`src/rtl/shifter_pkg.sv`:
```
// Shared types for the pipelined barrel shifter: op encoding, reserved-op test
// and the per-stage pipeline record.
package shifter_pkg;

   // The stage record is sized for the widest supported operand; narrower
   // instances leave the upper data/amt bits at zero and synthesis drops them.
   localparam int MAX_WIDTH = 1024;
   localparam int MAX_SHW   = $clog2(MAX_WIDTH);

   typedef enum logic [2:0] {
      OP_SLL = 3'd0,
      OP_SRL = 3'd1,
      OP_SRA = 3'd2,
      OP_ROL = 3'd3,
      OP_ROR = 3'd4
   } shift_op_e;

   typedef struct packed {
      logic                 valid;
      logic [MAX_WIDTH-1:0] data;
      logic [2:0]           op;
      logic [MAX_SHW-1:0]   amt;
      logic                 err;
   } stage_rec_t;

   function automatic logic is_reserved_op(input logic [2:0] op);
      return op > 3'(OP_ROR);
   endfunction

endpackage

```
`src/rtl/shift_stage.sv`:
```
// One binary stage of the pipelined shifter: conditionally shifts by 2^K and
// holds the result in a handshaked stage register.
module shift_stage
   import shifter_pkg::*;
#(
   parameter int WIDTH = 16,
   parameter int K     = 0
) (
   input  logic       clk,
   input  logic       rst_n,
   input  stage_rec_t i_rec,
   input  logic       i_next_ready,
   output logic       o_ready,
   output stage_rec_t o_rec
);

   localparam int S = 1 << K;

   logic [WIDTH-1:0] w_din;
   logic [WIDTH-1:0] w_shifted;
   stage_rec_t       w_next;
   stage_rec_t       r_rec;

   assign w_din = i_rec.data[WIDTH-1:0];

   // Reserved ops carry err and must reach the output unshifted.
   always_comb begin
      w_shifted = w_din;
      if (i_rec.amt[K] && !i_rec.err) begin
         case (shift_op_e'(i_rec.op))
            OP_SLL:  w_shifted = w_din << S;
            OP_SRL:  w_shifted = w_din >> S;
            OP_SRA:  w_shifted = {{S{w_din[WIDTH-1]}}, w_din[WIDTH-1:S]};
            OP_ROL:  w_shifted = {w_din[WIDTH-1-S:0], w_din[WIDTH-1:WIDTH-S]};
            OP_ROR:  w_shifted = {w_din[S-1:0], w_din[WIDTH-1:S]};
            default: w_shifted = w_din;
         endcase
      end
   end

   always_comb begin
      w_next                  = i_rec;
      w_next.data[WIDTH-1:0]  = w_shifted;
   end

   // Loading while upstream is invalid empties the stage, collapsing bubbles.
   always_ff @(posedge clk or negedge rst_n) begin
      if (!rst_n) begin
         r_rec <= '0;
      end else if (o_ready) begin
         r_rec <= w_next;
      end
   end

   assign o_ready = !r_rec.valid || i_next_ready;
   assign o_rec   = r_rec;

endmodule

```
`src/rtl/pipelined_barrel_shifter.sv`:
```
// Pipelined barrel shifter: one registered binary stage per shift-amount bit,
// valid/ready at both ends with ready chained combinationally from out_ready.
module pipelined_barrel_shifter
   import shifter_pkg::*;
#(
   parameter  int WIDTH = 16,
   localparam int SHW   = $clog2(WIDTH)
) (
   input  logic             clk,
   input  logic             rst_n,
   input  logic             in_valid,
   output logic             in_ready,
   input  logic [WIDTH-1:0] in_data,
   input  logic [SHW-1:0]   in_amt,
   input  logic [2:0]       in_op,
   output logic             out_valid,
   input  logic             out_ready,
   output logic [WIDTH-1:0] out_data,
   output logic             out_err
);

   stage_rec_t w_in;
   logic       w_unused;

   if (WIDTH < 4 || (WIDTH & (WIDTH - 1)) != 0 || WIDTH > MAX_WIDTH) begin : g_bad_width
      $error("pipelined_barrel_shifter: WIDTH must be a power of two between 4 and %0d", MAX_WIDTH);
   end

   always_comb begin
      w_in                  = '0;
      w_in.valid            = in_valid;
      w_in.data[WIDTH-1:0]  = in_data;
      w_in.op               = in_op;
      w_in.amt[SHW-1:0]     = in_amt;
      w_in.err              = is_reserved_op(in_op);
   end

   // Stage k shifts by 2^k; each stage's ready feeds the stage before it.
   for (genvar k = 0; k < SHW; k++) begin : g_stage
      stage_rec_t w_prev;
      stage_rec_t w_out;
      logic       w_down;
      logic       w_rdy;

      if (k == 0) begin : g_first
         assign w_prev = w_in;
      end else begin : g_chain
         assign w_prev = g_stage[k-1].w_out;
      end

      if (k == SHW - 1) begin : g_last
         assign w_down = out_ready;
      end else begin : g_inner
         assign w_down = g_stage[k+1].w_rdy;
      end

      shift_stage #(
         .WIDTH (WIDTH),
         .K     (k)
      ) u_stage (
         .clk          (clk),
         .rst_n        (rst_n),
         .i_rec        (w_prev),
         .i_next_ready (w_down),
         .o_ready      (w_rdy),
         .o_rec        (w_out)
      );
   end

   assign in_ready  = g_stage[0].w_rdy;
   assign out_valid = g_stage[SHW-1].w_out.valid;
   assign out_data  = g_stage[SHW-1].w_out.data[WIDTH-1:0];
   assign out_err   = g_stage[SHW-1].w_out.err;

   assign w_unused = ^{g_stage[SHW-1].w_out.op, g_stage[SHW-1].w_out.amt,
                       g_stage[SHW-1].w_out.data};

endmodule

```
`config.mk`:
```
export PLATFORM = asap7
export DESIGN_NAME = pipelined_barrel_shifter
export DESIGN_NICKNAME = d
export VERILOG_FILES = /design/src/rtl/shifter_pkg.sv /design/src/rtl/shift_stage.sv /design/src/rtl/pipelined_barrel_shifter.sv
export SDC_FILE = /design/constraint.sdc
export NUM_CORES = 1
export LEC_CHECK = 0
export BUFFER_PORTS_ARGS = -buffer_cell BUFx4_ASAP7_75t_R
export CORE_MARGIN = 1.2
export CORE_UTILIZATION = 65
export CORNER = BC
export CTS_CLUSTER_DIAMETER = 8
export CTS_CLUSTER_SIZE = 16
export DETAILED_ROUTE_END_ITERATION = 8
export GPL_TIMING_DRIVEN = 0
export HOLD_SLACK_MARGIN = 15.0
export PLACE_DENSITY = 0.87
export SLEW_MARGIN = 10
export SYNTH_ARGS = -nofsm -noshare
export SYNTH_HDL_FRONTEND = slang
export SYNTH_SLANG_ARGS = --single-unit
```
`constraint.sdc`:
```
# times in ps, capacitances in fF
create_clock -name clk -period 410 [get_ports clk]
set_clock_uncertainty 10 [all_clocks]
set_input_delay 41 -clock clk [delete_from_list [all_inputs] [get_ports clk]]
set_output_delay 41 -clock clk [all_outputs]
set_load 10 [all_outputs]
```
==> results.json, run 1 <==
{
  "drive_above_1_share_pct": 42.45,
  "num_rows": 40,
  "timing.rr.start": "g_stage[2].u_stage.o_rec[1038]",
  "ys_warn_count": 1,
  "syn_area_sq_um": 80.54,
  "hold_viol": 0,
  "drc_errors": 0,
  "tightest_slew_ps": 185.0,
  "fill_cells": 638,
  "detail_route.first_pass.iterations": 4,
  "reg2reg_depth": 9,
  "setup_violations": 0,
  "grt_util_all_layers_pct": 10.88,
  "grt_pass1_vias": 5622,
  "slew_headroom_pct": 42.18,
  "post-route-period-util_pct": 75.63,
  "clk_pin_slew_ps": 19,
  "postSynthCellCount": 572,
  "io_pins": 46,
  "clk_latency_ps": 49,
  "drv_cap": 0,
  "via_count": 5933,
  "dp_cells": 782,
  "cp_max_fo": 10,
  "ys_ff_latch": 87,
  "holdWs_ps": 10.06,
  "fin_crit_ps": 310.1,
  "synth-seq-area-share_pct": 40.95,
  "drt_iter0_drc": 95,
  "ctsResizeCount": 0,
  "dieWidth_um": 13.53,
  "synth.largest_area_cell": "DFFASRHQNx1",
  "nets": 750,
  "yosysTopAreaCellShare_pct": 40.95,
  "coreArea_sq_um": 119.6,
  "worstPathRequired_ps": 359,
  "slew_viol_final": 0,
  "cts.sinks": 87,
  "dp_hpwl_um": 1292,
  "power.static_leakage_nw": 47.00,
  "worst_ir_drop_vdd_mv": 9.763,
  "gr-total-overflow": 0,
  "synth_area_leaders": "DFFASRHQNx1, OA21x2, AO21x1, OAI22x1, AND2x2",
  "start_kind": "register",
  "wl_um": 1589,
  "power.total_mw": 1.339,
  "cts_tree": "built",
  "hold_path_class": "primary input to asynchronous set/reset pin",
  "clockBufferDepth": 2,
  "via_per_inst": 7.343,
  "tns_ps": 0,
  "reg2reg_slack_ps": 174,
  "antenna_cells": 0,
  "postCtsSetupBuffers": 0,
  "largest_register_ffs": 87,
  "grt_max_degree": 88,
  "die_height_um": 13.53,
  "fin_cells": 808,
  "status": "complete, no violations",
  "fin_util_pct": 78.46,
  "crit_arrival_ps": 259,
  "yosys.cell_types.count": 31,
  "wl_per_cell_um": 1.967,
  "cts_root_buf": "BUFx4",
  "fp.dieArea_sq_um": 183.1,
  "routabilityCongestion": 0.5646,
  "timing.rr.end": "g_stage[0].u_stage.o_rec[22]",
  "rsz0062_at_grt": "false",
  "critPathKind": "register to output pin",
  "cp-end-kind": "output pin",
  "area_growth_pct": 16.47,
  "grt_pass1_wl_um": 2616,
  "cts_htree_levels": 3,
  "numPortBuffers": 44,
  "final_antenna_net_count": 0,
  "avgSynthCellArea_sq_um": 0.1408,
  "fmax_ghz": 3.225,
  "numCtsBuffers": 9,
  "power.density_nw_per_um2": 14270,
  "initial_core_util_pct": 67.37
}
==> per-layer routing <==
| layer | GRT usage [%] | vias to the layer above | routed length (um) |
|---|---|---|---|
| M7 | 0 | - | 0 |
| M1 | - | 2289 | - |
| M5 | 3.309 | 2 | 47 |
| M3 | 27.58 | 294 | 969 |
| M2 | 19.13 | 3298 | 468 |
| M6 | 0 | 0 | 0 |
| M4 | 1.990 | 50 | 104 |
==> cell type report <==
type | count | area (sq um) | area share [%]
Timing Repair Buffer | 54 | 5.220 | 5.564
Clock buffer | 13 | 1.677 | 1.787
Clock inverter | 3 | 0.2770 | 0.2953
Multi-Input combinational cell | 395 | 42.24 | 45.03
Buffer | 41 | 3.149 | 3.357
Tap cell | 80 | 2.333 | 2.487
Inverter | 48 | 2.129 | 2.269
Sequential cell | 87 | 32.98 | 35.16
Tie cell | 87 | 3.805 | 4.057
==> placed cells by master, fill, tap and decap left out, types with 3 or more instances in the layout <==
cell / netlist / layout
OA22x2: 12 / 12
AO221x1: 5 / 5
OR3x1: 21 / 21
AO22x1: 7 / 7
OR4x1: 16 / 16
AO21x1: 65 / 65
NAND2x1: 14 / 14
OA211x2: 32 / 32
BUFx8: 0 / 3
OAI21x1: 7 / 7
BUFx3: 3 / 3
BUFx2: 36 / 46
OA21x2: 63 / 63
AND2x2: 47 / 47
AND3x1: 4 / 4
DFFASRHQNx1: 87 / 87
NOR2x1: 7 / 7
XOR2x2: 3 / 3
BUFx4: 0 / 53
OR2x2: 21 / 21
OAI22x1: 36 / 36
TIEHIx1: 1 / 87
AOI21x1: 15 / 15
INVx1: 47 / 47
OA222x2: 8 / 8
AO22x2: 7 / 7
==> repair_timing <==
item | 4_1_cts | 5_1_grt
hold buffers | 9 | 1
hold endpoints to repair | 17 | 1
endpoints found under the setup margin | 0 | 0
==> worst max path at each step <==
stage	slack, ps	start	depth (start not counted)	to
finish	100	g_stage[2].u_stage.o_rec[1038]	8	in_ready
CTS	101	g_stage[2].u_stage.o_rec[1038]	8	in_ready
detailed placement	147	out_ready	9	in_ready
global placement	148	out_ready	9	in_ready
floorplan	191	g_stage[2].u_stage.o_rec[1038]	7	in_ready
global route	92	g_stage[2].u_stage.o_rec[1038]	8	in_ready
==> synth_stat cells <==
library cell / number
AO22x1: 7
OAI22x1: 36
AND4x1: 1
AOI21x1: 15
AND2x2: 47
INVx3: 1
OAI21x1: 7
NAND2x1: 14
AO22x2: 7
AO21x1: 65
OR3x1: 21
OA211x2: 32
AO21x2: 1
XOR2x2: 3
INVx1: 47
AND3x1: 4
BUFx3: 3
NOR2x1: 7
BUFx2: 36
TIEHIx1: 1
NOR2x2: 1
BUFx6f: 1
BUFx4f: 1
XNOR2x2: 2
AO221x1: 5
OR4x1: 16
OA22x2: 12
OA21x2: 63
DFFASRHQNx1: 87
OA222x2: 8
OR2x2: 21
==> power breakdown <==
group          internal, mW  switching [mW]
Clock                 0.107           0.108
Sequential            0.417           0.104
Combinational         0.278           0.324
==> per-stage QoR <==
stage	worst slack, ps	instance area [sq um]
after floorplan	191.2	84.30
after global placement	148.3	91.13
after detailed placement	146.7	91.13
after CTS	100.5	93.73
after global routing	92.32	93.81
final	99.92	93.81
==> worst max-delay path, cell delays in order (launching register included) <==
cell and delay [ps]:
DFFASRHQNx1 51, OR3x1 25, BUFx3 19, OR2x2 21, BUFx6f 14, NOR2x2 11, INVx3 12, BUFx3 23
BUFx4 29
==> logic make-up (layout without fill, tap and decap cells) <==
kind of cell | after synthesis | in the layout | share of synthesized area (%)
compound gates | 258 | 258 | 36.73
xor+xnor | 5 | 5 | 0.9957
buf+inv | 89 | 159 | 6.553
flops | 87 | 87 | 40.95
simple gates | 132 | 132 | 14.72
other cells | 1 | 87 | 0.05431
No activity file was read; power rests on OpenSTA's default activity.
==> run 2: changes to the inputs <==
--- a/config.mk
+++ b/config.mk
@@ -5,16 +5,17 @@
 export SDC_FILE = /design/constraint.sdc
 export NUM_CORES = 1
 export LEC_CHECK = 0
+export ABC_AREA = 1
 export BUFFER_PORTS_ARGS = -buffer_cell BUFx4_ASAP7_75t_R
 export CORE_MARGIN = 1.2
-export CORE_UTILIZATION = 65
+export CORE_UTILIZATION = 56
 export CORNER = BC
 export CTS_CLUSTER_DIAMETER = 8
 export CTS_CLUSTER_SIZE = 16
 export DETAILED_ROUTE_END_ITERATION = 8
 export GPL_TIMING_DRIVEN = 0
 export HOLD_SLACK_MARGIN = 15.0
-export PLACE_DENSITY = 0.87
+export PLACE_DENSITY = 0.79
 export SLEW_MARGIN = 10
 export SYNTH_ARGS = -nofsm -noshare
 export SYNTH_HDL_FRONTEND = slang
==> constraint.sdc (replaced) <==
# times in ps, capacitances in fF
create_clock -name clk -period 250 [get_ports clk]
set_clock_uncertainty 10 [all_clocks]
set_input_delay 25 -clock clk [delete_from_list [all_inputs] [get_ports clk]]
set_output_delay 25 -clock clk [all_outputs]
set_load 10 [all_outputs]
==> run 2 against run 1 <==
Net effect:
- non-clock buffer count up 85
- global-route usage decreased by 1.0 points
- combinational power rose by 97%
- design area increased by 19%
- first-iteration DRC count shrank 9.5%
- flip-flop and latch count stayed put
- critical endpoint unchanged
- register-to-register slack worse by 150 ps
- count of clock-buffer cells in the layout fell by 2
- die area grew 27%
==> results.json, run 2 <==
{
  "status": "complete, no violations",
  "fin_crit_ps": 241.4,
  "fill_cells": 808,
  "m2_usage_pct": 19.75,
  "cp_slowest_cell": "DFFASRHQNx1",
  "cts_root_buf": "BUFx4",
  "yosysMostFrequentCell": "OAI21x1",
  "start_kind": "register",
  "grt_use_m4_pct": 1.626,
  "placement.cell_area_sq_um": 103.2,
  "cts_htree_levels": 3,
  "yosys.cell_types.count": 28,
  "grt_util_all_layers_pct": 9.861,
  "tightest_slew_ps": 297.6,
  "cts.sinks": 87,
  "slew_viol_final": 0,
  "setup_violations": 0,
  "timing.rr.start": "g_stage[3].u_stage.o_rec[1038]",
  "num_rows": 47,
  "layout_commonest_cell": "OAI21x1",
  "hold_viol": 0,
  "synthFlopType": "DFFASRHQNx1",
  "final_antenna_net_count": 0,
  "gr-total-overflow": 0,
  "grt_pass1_wl_um": 3005,
  "mostFrequentLayoutCells": "OAI21x1, BUFx2, NAND2x1",
  "cp-startpoint": "g_stage[3].u_stage.o_rec[1038]",
  "worst_ir_drop_vdd_mv": 6.153,
  "clockBufferDepth": 2,
  "initial_core_util_pct": 57.05,
  "power.total_mw": 2.309,
  "tns_ps": 0,
  "hold_depth": 7,
  "drv_cap": 0,
  "yosysTopAreaCellShare_pct": 35.59,
  "clk_pin_slew_ps": 22,
  "cp-end-kind": "output pin",
  "cts_tree": "built",
  "drt_iter0_drc": 86,
  "timing.rr.end": "g_stage[0].u_stage.o_rec[24]",
  "holdPathEnd": "g_stage[0].u_stage.o_rec[28]",
  "ys_ff_latch": 87,
  "critPathKind": "register to output pin",
  "top_usage_layer": "M3",
  "synth.largest_area_cell": "DFFASRHQNx1",
  "numPortBuffers": 40,
  "post-route-period-util_pct": 96.55,
  "yosys-top-cells-count": "OAI21x1, NAND2x1, DFFASRHQNx1, INVx1, AOI21x1",
  "grt_pass1_vias": 6415,
  "worstHoldStart": "in_data[13]",
  "synth-seq-area-share_pct": 35.59,
  "worstPathRequired_ps": 215,
  "nets": 965,
  "numCtsBuffers": 9,
  "ys_warn_count": 1,
  "routabilityCongestion": 0.5574,
  "place_ws_ps": 41.86,
  "drc_errors": 0,
  "detail_route.first_pass.iterations": 4,
  "crit_arrival_ps": 206,
  "hold_path_class": "primary input to register",
  "fp.dieArea_sq_um": 233.0,
  "fin_util_pct": 69.00,
  "dp_hpwl_um": 1348,
  "m3_usage_pct": 23.36,
  "io_pins": 46,
  "clk_latency_ps": 50,
  "synth_area_leaders": "DFFASRHQNx1, OAI21x1, NAND2x1, AOI21x1, NOR2x1",
  "largest_register_ffs": 87,
  "grt_max_degree": 74,
  "wl_um": 1735,
  "reg2reg_slack_ps": 21,
  "drive_above_1_share_pct": 26.72,
  "slew_headroom_pct": 7.009,
  "die_height_um": 15.26,
  "antenna_cells": 0,
  "wl_per_cell_um": 1.673,
  "dieWidth_um": 15.26,
  "final_area_sq_um": 112.1,
  "power.static_leakage_nw": 54.05,
  "path_cells": "BUFx4f > NOR2x2 > NAND3x2 > NOR2x2 > INVx3 > BUFx6f > BUFx4f",
  "via_per_inst": 6.246,
  "avgSynthCellArea_sq_um": 0.1307,
  "worst_slack_ps": 8.629,
  "area_growth_pct": 20.94,
  "via_count": 6477,
  "reg2reg_depth": 11,
  "syn_area_sq_um": 92.66,
  "critical-path-max-stage-delay_ps": 43,
  "cp_max_fo": 10,
  "coreArea_sq_um": 162.4,
  "power.density_nw_per_um2": 20610,
  "rsz0062_at_grt": "false",
  "fmax_ghz": 4.143,
  "postSynthCellCount": 709,
  "async_flop_share_pct": 100.0
}
[run 2: cell count changes in the layout (fill, tap and decap cells not counted), sizes merged, moves of 32 or more]
cell   delta
NOR2     +61
OAI22    -36
BUF      +83
AND2     -33
INV      +45
OA211    -32
OAI21   +115
AOI21    +55
NAND2    +82
OA21     -52
[run 2: how the worst max path moves through the flow]
stage,end,slack [ps],depth (start not counted)
final,in_ready,9,7
after global routing,in_ready,0.5,7
after CTS,in_ready,4,7
after detailed placement,in_ready,42,7
after global placement,in_ready,43,7
after floorplan,g_stage[3].u_stage.o_rec[22],65,6
[run 2: final cells by class]
cell class,instances,area [sq um],area share [%]
clock buffers,11,1.166,1.041
repair buffers,132,10.83,9.667
well taps,94,2.741,2.446
inverters,93,4.170,3.721
flip-flops and latches,87,32.98,29.43
plain buffers,48,4.593,4.098
clock inverters,5,0.9040,0.8067
multi-input cells,480,50.87,45.39
tie cells,87,3.805,3.396
[run 2: cells by family after synthesis]
logic type	synth area share [%]
AOI/OAI and AO/OA	30.61
and+or+nand+nor	24.12
buffers and inverters	9.457
DFF	35.59
xor gates and xnor gates	0.1731
other	0.04721
[run 2: metal layers]
| metal | part of all wire (%) | routed length, um | up-vias |
|---|---|---|---|
| M5 | 2.0 | 34 | 0 |
| M6 | 0 | 0 | 0 |
| M1 | - | - | 2663 |
| M2 | 34 | 583 | 3549 |
| M7 | 0 | 0 | - |
| M3 | 59 | 1017 | 231 |
| M4 | 5.7 | 99 | 34 |
[run 2: stage by stage]
step	hold WS, ps	std cells
floorplan	-1.904	795
detailed placement	34.57	929
global route	16.62	1037
CTS	15.45	1036
global placement	34.24	929
finish	16.26	1037
[run 2: power by group]
group          total [mW]  leakage (nW)  switching (mW)  internal (mW)
logic                1.19          42.6           0.749          0.436
registers           0.804          10.2           0.133          0.672
clock network       0.319          1.25           0.194          0.125
total                2.31          54.1            1.08           1.23
[run 2: what timing repair did]
item | in CTS | in global routing
pin swaps | 1 | 1
gates cloned | 0 | 0
setup buffers | 2 | 0
hold buffers | 89 | 1
endpoints found under the setup margin | 1 | 1
gates resized for setup | 1 | 0
endpoints found under the hold margin | 118 | 1
[run 2: worst max-delay path: cells and delay by family (launching register included)]
| family | cells | cell delay (ps) |
|---|---|---|
| buf+inv | 4 | 67 |
| flops | 1 | 43 |
| simple gates | 3 | 42 |
==> run 3: changes to the inputs <==
--- a/config.mk
+++ b/config.mk
@@ -8,15 +8,17 @@
 export ABC_AREA = 1
 export BUFFER_PORTS_ARGS = -buffer_cell BUFx4_ASAP7_75t_R
 export CORE_MARGIN = 1.2
-export CORE_UTILIZATION = 56
+export CORE_UTILIZATION = 60
 export CORNER = BC
 export CTS_CLUSTER_DIAMETER = 8
 export CTS_CLUSTER_SIZE = 16
 export DETAILED_ROUTE_END_ITERATION = 8
 export GPL_TIMING_DRIVEN = 0
 export HOLD_SLACK_MARGIN = 15.0
-export PLACE_DENSITY = 0.79
+export PLACE_DENSITY = 0.81
 export SLEW_MARGIN = 10
 export SYNTH_ARGS = -nofsm -noshare
 export SYNTH_HDL_FRONTEND = slang
+export SYNTH_HIERARCHICAL = 1
+export SYNTH_MINIMUM_KEEP_SIZE = 0
 export SYNTH_SLANG_ARGS = --single-unit
==> run 3 against run 2 <==
Net effect:
- flip-flop and latch count unchanged
- total power up 4.5%
- design area is 4.4% higher
==> results.json, run 3 <==
{
  "cp_max_fo": 10,
  "fp.dieArea_sq_um": 230.6,
  "clk_pin_slew_ps": 20,
  "start_kind": "register",
  "nets": 1066,
  "syn_area_sq_um": 98.11,
  "dp_hpwl_um": 1305,
  "fmax_ghz": 4.169,
  "slew_viol_final": 0,
  "via_count": 6697,
  "clk_latency_ps": 49,
  "final_antenna_net_count": 0,
  "area_growth_pct": 19.20,
  "tightest_slew_ps": 144.9,
  "drt_iter0_drc": 67,
  "layout_commonest_cell": "INVx1",
  "worst_slack_ps": 10.13,
  "numCtsBuffers": 9,
  "fin_cells": 1134,
  "power.static_leakage_nw": 59.20,
  "num_rows": 46,
  "slew_headroom_pct": 54.71,
  "cts_root_buf": "BUFx4",
  "dp_cells": 1054,
  "gr-total-overflow": 0,
  "grt_util_all_layers_pct": 9.641,
  "wl_per_cell_um": 1.506,
  "fill_cells": 831,
  "dieWidth_um": 15.19,
  "status": "complete, no violations",
  "worst_ir_drop_vdd_mv": 5.401,
  "setup_violations": 0,
  "cts_tree": "built",
  "cts_htree_levels": 3,
  "postSynthCellCount": 835,
  "via_per_inst": 5.906,
  "cp-end-kind": "register",
  "cts.sinks": 87,
  "ys_warn_count": 36,
  "avgSynthCellArea_sq_um": 0.1175,
  "power.total_mw": 2.412,
  "clockBufferDepth": 2,
  "post-route-period-util_pct": 95.95,
  "grt_max_degree": 48,
  "antenna_cells": 0,
  "largest_register_ffs": 87,
  "wl_um": 1708,
  "hold_viol": 0,
  "power.density_nw_per_um2": 20630,
  "detail_route.first_pass.iterations": 2,
  "hold_path_class": "primary input to asynchronous set/reset pin",
  "grt_pass1_wl_um": 2916,
  "critPathKind": "register to register",
  "fin_crit_ps": 239.9,
  "worstPathRequired_ps": 275,
  "mostFrequentLayoutCells": "INVx1, NAND2x1, OAI21x1, BUFx2",
  "die_height_um": 15.19,
  "drive_above_1_share_pct": 24.09,
  "place_ws_ps": -31.84,
  "coreArea_sq_um": 158.3,
  "io_pins": 46,
  "grt_pass1_vias": 6358,
  "routabilityCongestion": 0.5508,
  "drc_errors": 0,
  "initial_core_util_pct": 61.98,
  "numPortBuffers": 45,
  "crit_arrival_ps": 265,
  "drv_cap": 0,
  "rsz0062_at_grt": "false"
}
run 3: worst paths after layout:
| path | start | endpoint | slack (ps) | cells past startpoint |
|---|---|---|---|---|
| setup / recovery | g_stage[3].u_stage/o_rec[1038] | g_stage[0].u_stage/o_rec[19] | 10 | 14 |
| hold / removal | rst_n | g_stage[1].u_stage/o_rec[19] | 16 | 4 |
| setup reg to reg | g_stage[3].u_stage/o_rec[1038] | g_stage[0].u_stage/o_rec[19] | 10 | 14 |
| hold reg to reg | g_stage[1].u_stage/o_rec[4] | g_stage[2].u_stage/o_rec[4] | 34 | 2 |
| max in group asynchronous | rst_n | g_stage[1].u_stage/o_rec[0] | 123 | 5 |
| min in group clk | in_data[14] | g_stage[0].u_stage/o_rec[29] | 19 | 6 |
run 3: timing repair:
| action | in CTS | in global routing |
|---|---|---|
| gates cloned | 0 | 0 |
| endpoints found under the setup margin | 31 | 11 |
| gates resized for setup | 4 | 7 |
| hold buffers | 63 | 0 |
| pin swaps | 1 | 3 |
| endpoints found under the hold margin | 110 | 0 |
| setup buffers | 5 | 8 |
run 3: stage by stage:
step                utilization (%)  setup TNS [ps]  cell area [sq um]  hold slack [ps]
floorplan                         -          -274.3              103.1           -1.904
global placement              69.73          -545.6              110.4            35.45
detailed placement            69.73          -575.9              110.4            35.47
CTS                           73.48               0              116.3            15.98
global route                  73.89               0              116.9            14.79
finish                        73.89               0              116.9            16.15
run 3: power by group:
part / internal, mW / total, mW / leakage [nW] / switching, mW
logic: 0.481 / 1.38 / 47.8 / 0.899
registers: 0.677 / 0.727 / 10.2 / 0.0501
clock network: 0.129 / 0.305 / 1.15 / 0.177
total: 1.29 / 2.41 / 59.2 / 1.13
run 3: layout make-up:
type | count | area (sq um) | share of cell area (%)
Inverter | 180 | 8.238 | 7.044
Tie cell | 87 | 3.805 | 3.254
Sequential cell | 87 | 32.98 | 28.20
Clock inverter | 3 | 0.2333 | 0.1995
Clock buffer | 11 | 1.268 | 1.085
Timing Repair Buffer | 120 | 10.69 | 9.138
Tap cell | 92 | 2.683 | 2.294
Buffer | 67 | 7.173 | 6.134
Multi-Input combinational cell | 487 | 49.88 | 42.65
run 3: routing by layer:
layer | wire length, um | vias up | track usage [%] | part of all wire, %
M1 | - | 2826 | - | -
M2 | 584 | 3586 | 19.24 | 34
M3 | 991 | 252 | 22.61 | 58
M4 | 98 | 33 | 1.770 | 5.7
M5 | 34 | 0 | 2.615 | 2.0
M6 | 0 | 0 | 0 | 0
M7 | 0 | - | 0 | 0
run 3: critical path: stages, from the launching register on:
cell and delay, ps:
DFFASRHQNx1 51, NOR2x2 13, INVx3 7, NOR2x2 8
INVx2 9, NOR2x2 11, INVx3 9, NOR2x2 10
BUFx3 20, BUFx3 16, BUFx6f 14, BUFx12f 14
NAND2x1 8, NAND2x1 7, BUFx2 13
